`config.mk`:
```
export PLATFORM = asap7
export DESIGN_NAME = conway_memory_sequencer_flat
export DESIGN_NICKNAME = d
export VERILOG_FILES = /design/src/rtl/conway_memory_sequencer_if.sv /design/src/rtl/conway_memory_sequencer.sv /design/src/flat_wrapper.sv
export SDC_FILE = /design/constraint.sdc
export NUM_CORES = 1
export LEC_CHECK = 0
export BUFFER_PORTS_ARGS = -buffer_cell BUFx2_ASAP7_75t_R
export CORE_UTILIZATION = 55
export CORNER = TC
export CTS_BUF_LIST = BUFx8_ASAP7_75t_R
export CTS_CLUSTER_DIAMETER = 25
export DETAILED_ROUTE_END_ITERATION = 10
export PLACE_DENSITY = 0.81
export SYNTH_ARGS = -nofsm -noshare
export SYNTH_HDL_FRONTEND = slang
export SYNTH_SLANG_ARGS = --single-unit
```
`constraint.sdc`:
```
# times in ps, capacitances in fF
create_clock -name CLK -period 320 [get_ports CLK]
set_clock_uncertainty 20 [all_clocks]
set_input_delay 64 -clock CLK [delete_from_list [all_inputs] [get_ports CLK]]
set_output_delay 64 -clock CLK [all_outputs]
set_load 2 [all_outputs]
```
`src/rtl/conway_memory_sequencer_if.sv`:
```
// Host/control and cell-memory signals of the Conway memory sequencer.
// The slave modport is the sequencer; the master modport is the host plus memory side.
interface conway_memory_sequencer_if #(
  parameter int GEN_WIDTH = 8
);
  logic                 LOAD_REQ;
  logic                 RUN_REQ;
  logic                 ABORT;
  logic [GEN_WIDTH-1:0] NUM_GENS;
  logic                 SERIAL_DATA;
  logic                 SERIAL_VALID;
  logic                 SERIAL_READY;
  logic                 MEM_RESET;
  logic                 MEM_SERIAL;
  logic                 LOAD_MODE;
  logic                 RUN_MODE;
  logic                 BUSY;
  logic                 DONE;
  logic [GEN_WIDTH-1:0] GEN_COUNT;

  modport slave (
    input  LOAD_REQ, RUN_REQ, ABORT, NUM_GENS, SERIAL_DATA, SERIAL_VALID,
    output SERIAL_READY, MEM_RESET, MEM_SERIAL, LOAD_MODE, RUN_MODE, BUSY, DONE, GEN_COUNT
  );

  modport master (
    output LOAD_REQ, RUN_REQ, ABORT, NUM_GENS, SERIAL_DATA, SERIAL_VALID,
    input  SERIAL_READY, MEM_RESET, MEM_SERIAL, LOAD_MODE, RUN_MODE, BUSY, DONE, GEN_COUNT
  );
endinterface

```
`src/rtl/conway_memory_sequencer.sv`:
```
// Sequences one cell memory through clear, serial seed load and generation run phases.
// CONWAY_PRESCALE_EN: RUN_MODE becomes a one-cycle pulse every PRESCALE clocks.
module conway_memory_sequencer #(
  parameter int DATA_SIZE = 5,
  parameter int GEN_WIDTH = 8,
  parameter int PRESCALE  = 4
) (
  input  logic                       CLK,
  input  logic                       RESET_N,
  conway_memory_sequencer_if.slave   bus
);

  localparam int CW = $clog2(DATA_SIZE + 1);
  localparam int PW = (PRESCALE > 2) ? $clog2(PRESCALE) : 1;
`ifdef CONWAY_PRESCALE_EN
  localparam int STEP = PRESCALE;
`else
  localparam int STEP = 1;
`endif

  typedef enum logic [2:0] {
    S_IDLE,
    S_CLEAR,
    S_LOAD,
    S_LOADED,
    S_RUN,
    S_DONE
  } state_t;

  state_t               state_q, state_d;
  logic                 mem_reset_q, mem_reset_d;
  logic                 mem_serial_q, mem_serial_d;
  logic                 load_mode_q, load_mode_d;
  logic                 run_mode_q, run_mode_d;
  logic [CW-1:0]        bit_cnt_q, bit_cnt_d;
  logic [GEN_WIDTH-1:0] gen_count_q, gen_count_d;
  logic [GEN_WIDTH-1:0] remaining_q, remaining_d;
  logic [PW-1:0]        presc_q, presc_d;
  logic                 accept;

  assign accept = bus.SERIAL_VALID && (state_q == S_LOAD);

  always_ff @(posedge CLK or negedge RESET_N) begin
    if (!RESET_N) begin
      state_q      <= S_IDLE;
      mem_reset_q  <= 1'b0;
      mem_serial_q <= 1'b0;
      load_mode_q  <= 1'b0;
      run_mode_q   <= 1'b0;
      bit_cnt_q    <= '0;
      gen_count_q  <= '0;
      remaining_q  <= '0;
      presc_q      <= '0;
    end else begin
      state_q      <= state_d;
      mem_reset_q  <= mem_reset_d;
      mem_serial_q <= mem_serial_d;
      load_mode_q  <= load_mode_d;
      run_mode_q   <= run_mode_d;
      bit_cnt_q    <= bit_cnt_d;
      gen_count_q  <= gen_count_d;
      remaining_q  <= remaining_d;
      presc_q      <= presc_d;
    end
  end

  always_comb begin
    state_d      = state_q;
    mem_reset_d  = 1'b0;
    mem_serial_d = mem_serial_q;
    load_mode_d  = 1'b0;
    run_mode_d   = 1'b0;
    bit_cnt_d    = bit_cnt_q;
    gen_count_d  = gen_count_q;
    remaining_d  = remaining_q;
    presc_d      = presc_q;

    case (state_q)
      S_IDLE, S_LOADED, S_DONE: begin
        // A load request outranks a run request arriving in the same cycle.
        if (bus.LOAD_REQ) begin
          state_d     = S_CLEAR;
          mem_reset_d = 1'b1;
        end else if (bus.RUN_REQ) begin
          gen_count_d = '0;
          remaining_d = bus.NUM_GENS;
          presc_d     = '0;
          if (bus.NUM_GENS == '0) begin
            state_d = S_DONE;
          end else begin
            state_d    = S_RUN;
            run_mode_d = 1'b1;
          end
        end
      end

      S_CLEAR: begin
        bit_cnt_d = '0;
        state_d   = bus.ABORT ? S_IDLE : S_LOAD;
      end

      S_LOAD: begin
        if (bus.ABORT) begin
          state_d = S_IDLE;
        end else if (accept) begin
          mem_serial_d = bus.SERIAL_DATA;
          load_mode_d  = 1'b1;
          bit_cnt_d    = bit_cnt_q + CW'(1);
          if (bit_cnt_q == CW'(DATA_SIZE - 1)) begin
            state_d = S_LOADED;
          end
        end
      end

      S_RUN: begin
        if (bus.ABORT) begin
          state_d = S_IDLE;
        end else if (run_mode_q) begin
          gen_count_d = gen_count_q + GEN_WIDTH'(1);
          remaining_d = remaining_q - GEN_WIDTH'(1);
          if (remaining_q == GEN_WIDTH'(1)) begin
            state_d = S_DONE;
          end else if (STEP == 1) begin
            run_mode_d = 1'b1;
          end else begin
            presc_d = PW'(1);
          end
        end else if (presc_q == PW'(STEP - 1)) begin
          // Gap between pulses has elapsed; next cycle carries the generation pulse.
          run_mode_d = 1'b1;
          presc_d    = '0;
        end else begin
          presc_d = presc_q + PW'(1);
        end
      end

      default: state_d = S_IDLE;
    endcase
  end

  assign bus.SERIAL_READY = (state_q == S_LOAD);
  assign bus.BUSY         = (state_q == S_CLEAR) || (state_q == S_LOAD) || (state_q == S_RUN);
  assign bus.DONE         = (state_q == S_DONE);
  assign bus.MEM_RESET    = mem_reset_q;
  assign bus.MEM_SERIAL   = mem_serial_q;
  assign bus.LOAD_MODE    = load_mode_q;
  assign bus.RUN_MODE     = run_mode_q;
  assign bus.GEN_COUNT    = gen_count_q;

endmodule
```
`src/flat_wrapper.sv`:
```
// flat-port wrapper written by rule: the top's interface ports become plain ports
module conway_memory_sequencer_flat 
#(
  parameter int DATA_SIZE = 5,
  parameter int GEN_WIDTH = 8,
  parameter int PRESCALE  = 4
)
  (CLK, RESET_N, bus_LOAD_REQ, bus_RUN_REQ, bus_ABORT, bus_NUM_GENS, bus_SERIAL_DATA, bus_SERIAL_VALID, bus_SERIAL_READY, bus_MEM_RESET, bus_MEM_SERIAL, bus_LOAD_MODE, bus_RUN_MODE, bus_BUSY, bus_DONE, bus_GEN_COUNT);
  conway_memory_sequencer_if #(.GEN_WIDTH(GEN_WIDTH)) bus_i ();
  input  logic CLK;
  input  logic RESET_N;
  input wire logic [$bits(bus_i.LOAD_REQ)-1:0] bus_LOAD_REQ;
  input wire logic [$bits(bus_i.RUN_REQ)-1:0] bus_RUN_REQ;
  input wire logic [$bits(bus_i.ABORT)-1:0] bus_ABORT;
  input wire logic [$bits(bus_i.NUM_GENS)-1:0] bus_NUM_GENS;
  input wire logic [$bits(bus_i.SERIAL_DATA)-1:0] bus_SERIAL_DATA;
  input wire logic [$bits(bus_i.SERIAL_VALID)-1:0] bus_SERIAL_VALID;
  output wire logic [$bits(bus_i.SERIAL_READY)-1:0] bus_SERIAL_READY;
  output wire logic [$bits(bus_i.MEM_RESET)-1:0] bus_MEM_RESET;
  output wire logic [$bits(bus_i.MEM_SERIAL)-1:0] bus_MEM_SERIAL;
  output wire logic [$bits(bus_i.LOAD_MODE)-1:0] bus_LOAD_MODE;
  output wire logic [$bits(bus_i.RUN_MODE)-1:0] bus_RUN_MODE;
  output wire logic [$bits(bus_i.BUSY)-1:0] bus_BUSY;
  output wire logic [$bits(bus_i.DONE)-1:0] bus_DONE;
  output wire logic [$bits(bus_i.GEN_COUNT)-1:0] bus_GEN_COUNT;
  assign bus_i.LOAD_REQ = bus_LOAD_REQ;
  assign bus_i.RUN_REQ = bus_RUN_REQ;
  assign bus_i.ABORT = bus_ABORT;
  assign bus_i.NUM_GENS = bus_NUM_GENS;
  assign bus_i.SERIAL_DATA = bus_SERIAL_DATA;
  assign bus_i.SERIAL_VALID = bus_SERIAL_VALID;
  assign bus_SERIAL_READY = bus_i.SERIAL_READY;
  assign bus_MEM_RESET = bus_i.MEM_RESET;
  assign bus_MEM_SERIAL = bus_i.MEM_SERIAL;
  assign bus_LOAD_MODE = bus_i.LOAD_MODE;
  assign bus_RUN_MODE = bus_i.RUN_MODE;
  assign bus_BUSY = bus_i.BUSY;
  assign bus_DONE = bus_i.DONE;
  assign bus_GEN_COUNT = bus_i.GEN_COUNT;
  conway_memory_sequencer #(.DATA_SIZE(DATA_SIZE), .GEN_WIDTH(GEN_WIDTH), .PRESCALE(PRESCALE)) u_core (.CLK(CLK), .RESET_N(RESET_N), .bus(bus_i));
endmodule
```
==> summary.md, run 1 <==
| Metric | Value |
|---|---|
| DRT iter0 DRCs | `43` |
| Syn_area_per_cell | `0.137 sq um` |
| Crit path from | `u_core.state_q[1]$_DFFE_PN0P_` |
| DRC viols | `0` |
| Number of global-route vias before repair | `1919` |
| Yosys Warn Count | `1` |
| Layout cell share with drive strength beyond 1 | `34.3%` |
| Die area | `82.8 sq um` |
| DRT antenna net count | `0` |
| Quantity of hold-fixing buffers added after cts | `0` |
| Hold WC Path Type | `in -> async` |
| Hold slack | `15.5 ps` |
| Synthesized area | `27.7 sq um` |
| Type of origin of the critical path | `register` |
| Vias | `2175` |
| Worst-Skew Late Latency | `47 ps` |
| Max-cap viol count | `0` |
| CTS Sinks | `28` |
| Top_reg_cell synth | `DFFASRHQNx1` |
| GRT Total Usage | `8.03%` |
| Max_slew headroom | `61.9%` |
| CP Data Required Time | `236 ps` |
| PwrDens | `19800 nW/um^2` |
| Post-synthesis xor/xnor area fraction | `0.631%` |
| P_leak | `24.4 nW` |
| Total CTS buffers | `3` |
| Cell taking the most area after synthesis | `DFFASRHQNx1` |
| Antenna fix cells | `0` |
| Fin Setup TNS | `0 ps` |
| Core footprint | `49.7 sq um` |
| Maximum fanout along the worst path | `4` |
| RSZ-0062 raised after global routing | `true` |
| List of most frequent post-synthesis cells | `28 x DFFASRHQNx1, 25 x INVx1, 17 x AO21x1` |
| Tmin final | `317 ps` |
| Sequential area share after synthesis | `38.3%` |
| Reg2reg start | `u_core.state_q[1]$_DFFE_PN0P_` |
| I/O Buffers | `29` |
| Synthesized-area fraction occupied by adder cells | `0%` |
| GPL Wtd Cong | `0.539` |
| Final worst-path cycle share | `99.1%` |
| CTS tree | `done` |
| Outcome | `complete, no violations` |
| DR WL/cell | `1.63 microns` |
| Asr flop ratio synth | `100%` |
| Worst EP arrival | `233 ps` |
| Fill count | `260` |
| FP Rows | `26` |
| Drt pass-1 iters | `4` |
| Die H | `9.10 microns` |
| Vias/cell | `6.80` |
| Max Slew Vio Count | `0` |
| Nets | `284` |
| F_max | `3.15 GHz` |
| Compound-Gate Fraction of Synth Area | `29.1%` |
| R2R Setup Slk | `13 ps` |
| Die W | `9.10 microns` |
| Main combinational cell family by area after synthesis | `compound AO/OA/AOI/OAI gates` |
| Top-count cell post-synth | `DFFASRHQNx1` |
| Cells after synthesis | `202` |
| VDD IR max | `4.92 mV` |
| Simple-Gate Fraction of Synth Area | `23.5%` |
| Initial Util | `55.9%` |
| Crit. End Element | `output port` |
| Worst-case clock buffer depth | `2` |
| WL final | `522 microns` |
| H-Tree Depth | `1` |
| First-pass GRT wire length | `845 microns` |
| Count of final setup violators | `0` |
| Post-layout util | `68.0%` |
| Slew @ Worst Pin | `122 ps` |
| Clock-pin transition on the worst setup and hold timing paths | `18 ps` |
| Largest cells by area after synthesis | `DFFASRHQNx1 38%, AO21x1 5.4%, AND3x1 5.0%` |
| GRT overflow | `0` |
| # IOs | `30` |
| Area Overhead vs Synth | `21.6%` |
| Largest net degree at the start of global routing | `29` |
| Yosys cell types | `36` |
| HPWL Detailed | `401 microns` |
| Yosys top cell area share | `38.3%` |
| Final hold viol count | `0` |
| Register bit total from synthesis | `28` |
| Crit path kind | `reg -> out` |
| Clock root buffer | `BUFx8` |
metal layers:
metal  vias to the layer above  routed length, microns  global-route usage [%]
M3                         137                     256                    16.0
M6                           0                       0                       0
M7                           -                       0                       0
M1                         828                       -                       -
M2                        1192                     193                    18.9
M4                          18                      54                    1.75
M5                           0                      18                    2.42
power breakdown:
| group | total (W) | internal [W] | switching [W] |
|---|---|---|---|
| Combinational | 0.000424 | 0.000195 | 0.000229 |
| Clock | 0.0000741 | 0.0000425 | 0.0000315 |
| Sequential | 0.000170 | 0.000130 | 0.0000401 |
| Total | 0.000668 | 0.000367 | 0.000301 |
worst paths after layout:
kind | endpoint | cells past startpoint
worst max-delay path | bus_BUSY | 4
worst min-delay path | u_core.bit_cnt_q[0]$_DFFE_PN0P_ | 1
min in group CLK | u_core.bus.MEM_SERIAL$_DFFE_PN0P_ | 2
worst max register to register | u_core.remaining_q[0]$_DFFE_PN0P_ | 6
worst min register to register | u_core.bus.GEN_COUNT[5]$_DFFE_PN0P_ | 1
max in group asynchronous | u_core.bus.GEN_COUNT[2]$_DFFE_PN0P_ | 1
cell type report:
| type | instances | area (sq um) | share of cell area [%] |
|---|---|---|---|
| clock buffers | 4 | 0.700 | 2.07 |
| well taps | 52 | 1.52 | 4.49 |
| flip-flops and latches | 28 | 10.6 | 31.4 |
| repair buffers | 43 | 3.40 | 10.1 |
| tie cells | 28 | 1.22 | 3.63 |
| inverters | 29 | 1.41 | 4.19 |
| multi-input cells | 136 | 14.9 | 44.1 |
per-stage QoR:
| step | setup WS, ps | std cells | cell area (sq um) | total power (W) |
|---|---|---|---|---|
| after floorplan | 24.9 | 229 | 28.9 | 0.000521 |
| after global placement | 21.8 | 312 | 32.5 | 0.000578 |
| after detailed placement | 19.5 | 312 | 32.5 | 0.000581 |
| after CTS | 0.519 | 317 | 33.4 | 0.000659 |
| after global routing | -1.80 | 320 | 33.8 | 0.000690 |
| final | 2.79 | 320 | 33.8 | 0.000668 |
state kept, by name (all words and copies together), names as in the netlist:
register / count
u_core.bus.RUN_MODE: 1
u_core.presc_q: 2
u_core.state_q: 3
u_core.bus.LOAD_MODE: 1
u_core.bus.MEM_RESET: 1
u_core.bus.GEN_COUNT: 8
u_core.bus.MEM_SERIAL: 1
u_core.remaining_q: 8
u_core.bit_cnt_q: 3
critical path, cell delays in order (launching register included):
cell and delay [ps]:
DFFASRHQNx1 78, XNOR2x1 34, NOR2x1 18, OR2x4 33, BUFx2 22
placed cells by master (no fill, tap or decap), types with 5 or more instances in the layout:
cell type	count
NAND2x1	9
OR3x1	8
OA22x2	5
AOI21x1	6
AND3x1	15
NOR2x1	5
AND2x2	7
OAI21x1	10
AO21x1	17
OR4x1	8
DFFASRHQNx1	28
BUFx2	29
TIEHIx1	28
BUFx3	13
OA21x2	9
INVx1	25
kinds of logic after synthesis:
family,count (synthesis)
AO/OA/AOI/OAI,67
XOR/XNOR,1
buffers and inverters,37
flip-flops,28
other,1
AND/OR/NAND/NOR,68
repair_timing:
item	4_1_cts	5_1_grt
pin swaps	0	1
setup buffers	1	3
gates cloned	0	0
endpoints found under the hold margin	0	0
gates resized for setup	1	1
endpoints found under the setup margin	2	2
Note: power is estimated with default switching activity, not from simulation.
==> inputs of run 2 (changes only) <==
--- a/config.mk
+++ b/config.mk
@@ -5,7 +5,7 @@
 export SDC_FILE = /design/constraint.sdc
 export NUM_CORES = 1
 export LEC_CHECK = 0
-export BUFFER_PORTS_ARGS = -buffer_cell BUFx2_ASAP7_75t_R
+export BUFFER_PORTS_ARGS = -buffer_cell BUFx3_ASAP7_75t_R
 export CORE_UTILIZATION = 55
 export CORNER = TC
 export CTS_BUF_LIST = BUFx8_ASAP7_75t_R
==> summary.md, run 2 (synthesis results as in run 1) <==
| Metric | Value |
|---|---|
| Max-cap viol count | `0 (unchanged)` |
| Die H | `9.10 microns (unchanged)` |
| Worst R2R End | `u_core.remaining_q[0]$_DFFE_PN0P_` |
| H-Tree Depth | `1 (unchanged)` |
| Clock root buffer | `BUFx8` |
| Die area | `82.8 sq um (unchanged)` |
| Register Area | `10.6 sq um (unchanged)` |
| Quantity of hold-fixing buffers added after cts | `0 (unchanged)` |
| Fin cells | `320 (unchanged)` |
| Number of global-route vias before repair | `2002 (+4.3%)` |
| HPWL Detailed | `410 microns (+2.0%)` |
| Count of final setup violators | `0 (unchanged)` |
| DR WL/cell | `1.68 microns (+2.7%)` |
| GRT overflow | `0 (unchanged)` |
| Worst EP arrival | `234 ps (about the same)` |
| Dpl ws | `19.9 ps (+0.439 ps)` |
| CP max-delay cell | `DFFASRHQNx1` |
| Total CTS buffers | `3 (unchanged)` |
| Crit. End Element | `output port` |
| Area Overhead vs Synth | `23.0%` |
| GPL Wtd Cong | `0.525 (-2.5%)` |
| FP Rows | `26 (unchanged)` |
| DRC viols | `0 (unchanged)` |
| Worst-Skew Late Latency | `48 ps (about the same)` |
| Area of the multi-input gates | `14.9 sq um (unchanged)` |
| First-pass GRT wire length | `892 microns (+5.6%)` |
| I/O Buffers | `29 (unchanged)` |
| VDD IR max | `5.00 mV (+1.5%)` |
| Critical path cell sequence | `XNOR2x1 > NOR2x1 > OR2x4 > BUFx3` |
| Final worst-path cycle share | `99.5% (+0.37 points)` |
| Worst-case clock buffer depth | `2 (unchanged)` |
| Commonest non-fill, non-tap cell in the layout | `BUFx3` |
| P_leak | `25.7 nW (+5.4%)` |
| Crit path from | `u_core.state_q[1]$_DFFE_PN0P_` |
| Drt pass-1 iters | `2 (-2)` |
| Worst path max stage delay | `79 ps (about the same)` |
| Hold WC Path Type | `in -> async` |
| Crit path to | `bus_BUSY` |
| GRT Total Usage | `8.49% (+0.46 points)` |
| Clock-pin transition on the worst setup and hold timing paths | `20 ps (+2 ps)` |
| Most frequent cells in the layout | `41 x BUFx3, 28 x DFFASRHQNx1, 28 x TIEHIx1, 25 x INVx1, 17 x AO21x1` |
| RSZ-0062 raised after global routing | `true` |
| Vias/cell | `6.77 (-0.41%)` |
| Final hold viol count | `0 (unchanged)` |
| Layout cell share with drive strength beyond 1 | `34.3% (unchanged)` |
| Core footprint | `49.7 sq um (unchanged)` |
| Largest net degree at the start of global routing | `29 (unchanged)` |
| Outcome | `complete, no violations` |
| Maximum fanout along the worst path | `4 (unchanged)` |
| Die W | `9.10 microns (unchanged)` |
| DRT antenna net count | `0 (unchanged)` |
| CTS Sinks | `28 (unchanged)` |
| CP Data Required Time | `236 ps (about the same)` |
| FF-to-FF path depth | `6 (unchanged)` |
| F_max | `3.14 GHz (-0.37%)` |
| Max Slew Vio Count | `0 (unchanged)` |
| Fill count | `251 (-3.5%)` |
| Reg2reg start | `u_core.state_q[1]$_DFFE_PN0P_` |
| Type of origin of the critical path | `register` |
| Tmin final | `318 ps (+1.18 ps)` |
| Nets | `284 (unchanged)` |
| PwrDens | `19700 nW/um^2 (-0.59%)` |
| Final WS setup | `1.61 ps (-1.18 ps)` |
| Post-layout util | `68.7% (+0.76 points)` |
| WL final | `536 microns (+2.7%)` |
| Vias | `2166 (-0.41%)` |
| DRT iter0 DRCs | `40 (-7.0%)` |
| Crit path kind | `reg -> out` |
| Placed insts | `311 (-0.32%)` |
| Antenna fix cells | `0 (unchanged)` |
| R2R Setup Slk | `9 ps (-4 ps)` |
| # IOs | `30 (unchanged)` |
| Max_slew headroom | `73.1% (+11 points)` |
| CTS tree | `done` |
| Slew @ Worst Pin | `86.0 ps (-35.8 ps)` |
| Initial Util | `55.9% (unchanged)` |
-- run 2: cell type report --
class / count / area share [%]
Multi-Input combinational cell: 136 / 43.6
Sequential cell: 28 / 31.1
Timing Repair Buffer: 43 / 11.4
Tap cell: 52 / 4.44
Inverter: 29 / 4.14
Tie cell: 28 / 3.59
Clock buffer: 3 / 1.54
Clock inverter: 1 / 0.214
-- run 2: per-stage QoR --
step / setup TNS, ps / total power [W] / area (sq um) / hold slack [ps]
floorplan: 0 / 0.000521 / 28.9 / 22.8
global placement: 0 / 0.000585 / 32.9 / 39.5
detailed placement: 0 / 0.000589 / 32.9 / 40.7
CTS: 0 / 0.000661 / 33.8 / 4.27
global route: -5.14 / 0.000695 / 34.1 / 5.42
finish: 0 / 0.000671 / 34.1 / 2.34
-- run 2: how the worst min path moves through the flow --
stage / start / end / slack [ps] / cells after the start
after floorplan: RESET_N / u_core.bit_cnt_q[0]$_DFFE_PN0P_ / 23 / 0
after global placement: u_core.bus.GEN_COUNT[5]$_DFFE_PN0P_ / u_core.bus.GEN_COUNT[5]$_DFFE_PN0P_ / 40 / 1
after detailed placement: u_core.bus.GEN_COUNT[5]$_DFFE_PN0P_ / u_core.bus.GEN_COUNT[5]$_DFFE_PN0P_ / 41 / 1
after CTS: RESET_N / u_core.bit_cnt_q[0]$_DFFE_PN0P_ / 4 / 1
after global routing: RESET_N / u_core.bit_cnt_q[1]$_DFFE_PN0P_ / 5 / 1
final: RESET_N / u_core.bit_cnt_q[1]$_DFFE_PN0P_ / 2 / 1
-- run 2: worst max-delay path, delay by kind of cell, from the launching register on --
family	cells	cell delay [ps]
flip-flops	1	79
buffers and inverters	1	20
AND/OR/NAND/NOR	2	53
XOR/XNOR	1	35
-- run 2: what timing repair did --
action | 4_1_cts | 5_1_grt
pin swaps | 0 | 1
endpoints found under the setup margin | 2 | 2
setup buffers | 2 | 3
resized for setup | 1 | 1
-- run 2: power by group --
| part | internal [W] | switching, W | total, W | leakage (nW) |
|---|---|---|---|---|
| Combinational | 0.000203 | 0.000231 | 0.000434 | 20.6 |
| Sequential | 0.000130 | 0.0000404 | 0.000170 | 4.38 |
| Clock | 0.0000335 | 0.0000332 | 0.0000667 | 0.793 |
-- run 2: metal layers --
metal / track usage, % / wire, microns
M2: 19.3 / 196
M3: 17.3 / 269
M4: 2.26 / 54
M5: 2.31 / 16
M6: 0 / 0
M7: 0 / 0
==> inputs of run 3 (changes only) <==
--- a/config.mk
+++ b/config.mk
@@ -6,12 +6,15 @@
 export NUM_CORES = 1
 export LEC_CHECK = 0
 export BUFFER_PORTS_ARGS = -buffer_cell BUFx3_ASAP7_75t_R
-export CORE_UTILIZATION = 55
+export CELL_PAD_IN_SITES_DETAIL_PLACEMENT = 2
+export CELL_PAD_IN_SITES_GLOBAL_PLACEMENT = 2
+export CORE_UTILIZATION = 39
 export CORNER = TC
 export CTS_BUF_LIST = BUFx8_ASAP7_75t_R
 export CTS_CLUSTER_DIAMETER = 25
 export DETAILED_ROUTE_END_ITERATION = 10
-export PLACE_DENSITY = 0.81
+export PLACE_DENSITY = 0.85
+export SKIP_CTS_REPAIR_TIMING = 1
 export SYNTH_ARGS = -nofsm -noshare
 export SYNTH_HDL_FRONTEND = slang
 export SYNTH_SLANG_ARGS = --single-unit
==> summary.md, run 3 (synthesis results as in run 1) <==
| Metric | Value |
|---|---|
| Worst EP arrival | `233 ps (about the same)` |
| Max Slew Vio Count | `0 (unchanged)` |
| HPWL Detailed | `502 microns (+23%)` |
| Type of origin of the critical path | `register` |
| Reg2reg start | `u_core.state_q[1]$_DFFE_PN0P_` |
| Power Total | `0.000704 W (+4.9%)` |
| Max_slew headroom | `71.8% (-1.3 points)` |
| Outcome | `complete, no violations` |
| Post-layout util | `51.0% (-18 points)` |
| Pint | `0.000388 W (+5.8%)` |
| GPL Wtd Cong | `0.518 (-1.4%)` |
| GRT overflow | `0 (unchanged)` |
| Most frequent cells in the layout | `43 x BUFx3, 28 x DFFASRHQNx1, 28 x TIEHIx1, 25 x INVx1, 17 x AO21x1` |
| Final worst-path cycle share | `99.2% (-0.34 points)` |
| Logic pwr share | `64.9% (+0.2 points)` |
| Largest net degree at the start of global routing | `29 (unchanged)` |
| Total CTS buffers | `3 (unchanged)` |
| CP Data Required Time | `236 ps (about the same)` |
| Count of final setup violators | `0 (unchanged)` |
| I/O Buffers | `29 (unchanged)` |
| CTS Sinks | `28 (unchanged)` |
| Commonest non-fill, non-tap cell in the layout | `BUFx3` |
| Antenna fix cells | `0 (unchanged)` |
| Max-cap viol count | `0 (unchanged)` |
| Final instance area | `34.6 sq um (+1.4%)` |
| Clock root buffer | `BUFx8` |
| DRT antenna net count | `0 (unchanged)` |
| Slew @ Worst Pin | `90.2 ps (+4.20 ps)` |
| Hold WC Path Type | `in -> async` |
| Clock power frac | `10.9% (+1.0 points)` |
| CTS tree | `done` |
| PwrDens | `20300 nW/um^2 (+3.4%)` |
| GRT Total Usage | `7.49% (-1.0 points)` |
| Placed instance area | `33.3 sq um (+1.2%)` |
| Hold slack | `1.10 ps (-1.23 ps)` |
| Crit. End Element | `output port` |
| Sequential power share | `24.2% (-1.2 points)` |
| Core footprint | `67.8 sq um (+37%)` |
| DRC viols | `0 (unchanged)` |
| Area Overhead vs Synth | `24.7%` |
| First-pass GRT wire length | `1050 microns (+18%)` |
| Net Sw Frac | `44.9% (-0.48 points)` |
| VDD IR max | `3.87 mV (-23%)` |
| Nets | `286 (+0.70%)` |
| Crit path kind | `reg -> out` |
| Die area | `109 sq um (+31%)` |
| H-Tree Depth | `1 (unchanged)` |
| Drt pass-1 iters | `4 (+2)` |
| DR WL/cell | `2.03 microns (+21%)` |
| Final hold viol count | `0 (unchanged)` |
| P_leak | `26.0 nW (+1.1%)` |
| Fill count | `468 (+86%)` |
| Vias | `2229 (+2.9%)` |
| Tmin final | `317 ps (-1.08 ps)` |
| F_max | `3.15 GHz (+0.34%)` |
| R2R Setup Slk | `9 ps (about the same)` |
| Layout cell share with drive strength beyond 1 | `34.8% (+0.49 points)` |
| FP Rows | `30 (+15%)` |
| DRT iter0 DRCs | `85 (+110%)` |
| Initial Util | `40.9% (-15 points)` |
| RSZ-0062 raised after global routing | `true` |
| Number of global-route vias before repair | `2103 (+5.0%)` |
| Maximum fanout along the worst path | `5 (+1)` |
| Worst-case clock buffer depth | `2 (unchanged)` |
| Crit path from | `u_core.state_q[2]$_DFFE_PN0P_` |
| WL final | `669 microns (+25%)` |
| Die H | `10.4 microns (+15%)` |
| Worst-Skew Late Latency | `47 ps (about the same)` |
| Sw power | `0.000316 W (+3.7%)` |
| Die W | `10.4 microns (+15%)` |
| Clock-pin transition on the worst setup and hold timing paths | `20 ps (about the same)` |
| Vias/cell | `6.75 (-0.21%)` |
| # IOs | `30 (unchanged)` |
-- run 3: final cells by class --
| type | instances | area [sq um] | share of cell area (%) |
|---|---|---|---|
| Tie cell | 28 | 1.22 | 3.54 |
| Timing Repair Buffer | 45 | 4.05 | 11.7 |
| Multi-Input combinational cell | 136 | 14.8 | 42.9 |
| Inverter | 29 | 1.41 | 4.09 |
| Tap cell | 60 | 1.75 | 5.06 |
| Sequential cell | 28 | 10.6 | 30.7 |
| Clock buffer | 4 | 0.700 | 2.02 |
-- run 3: metrics by stage --
step           worst slack (ps)  instances  TNS [ps]
2_1_floorplan              24.9        229         0
3_3_place_gp               19.7        321         0
3_5_place_dp               16.9        321         0
4_1_cts                   -14.1        325     -23.6
5_1_grt                   -2.64        330     -2.64
6_report                   2.69        330         0
-- run 3: worst max-delay path, stage by stage (launching register included) --
cell and delay [ps]:
DFFASRHQNx1 61, BUFx6f 26, BUFx3 23, OR3x1 40
INVx1 14, BUFx3 20
-- run 3: worst paths after layout --
| check | to | depth (start not counted) |
|---|---|---|
| min in group CLK | u_core.bus.MEM_SERIAL$_DFFE_PN0P_ | 2 |
| max in group asynchronous | u_core.bus.MEM_RESET$_DFF_PN0_ | 1 |
| setup reg to reg | u_core.remaining_q[0]$_DFFE_PN0P_ | 6 |
| setup / recovery | bus_DONE | 5 |
| hold / removal | u_core.remaining_q[5]$_DFFE_PN0P_ | 1 |
| hold reg to reg | u_core.bus.GEN_COUNT[5]$_DFFE_PN0P_ | 1 |
-- run 3: power by group through the flow --
stage                     combinational (W)   clock, W  sequential (W)
after floorplan                    0.000356          0        0.000165
after global placement             0.000424          0        0.000175
after detailed placement           0.000429          0        0.000176
after CTS                          0.000432  0.0000773        0.000174
after global routing               0.000478  0.0000801        0.000173
final                              0.000457  0.0000764        0.000170
-- run 3: metal layers --
| metal | up-vias | share of wire, % | track usage [%] | wire, microns |
|---|---|---|---|---|
| M1 | 832 | - | - | - |
| M2 | 1289 | 42 | 17.5 | 279 |
| M3 | 93 | 51 | 15.8 | 341 |
| M4 | 15 | 5.2 | 1.33 | 35 |
| M5 | 0 | 1.9 | 1.46 | 13 |
| M6 | 0 | 0 | 0 | 0 |
| M7 | - | 0 | 0 | 0 |
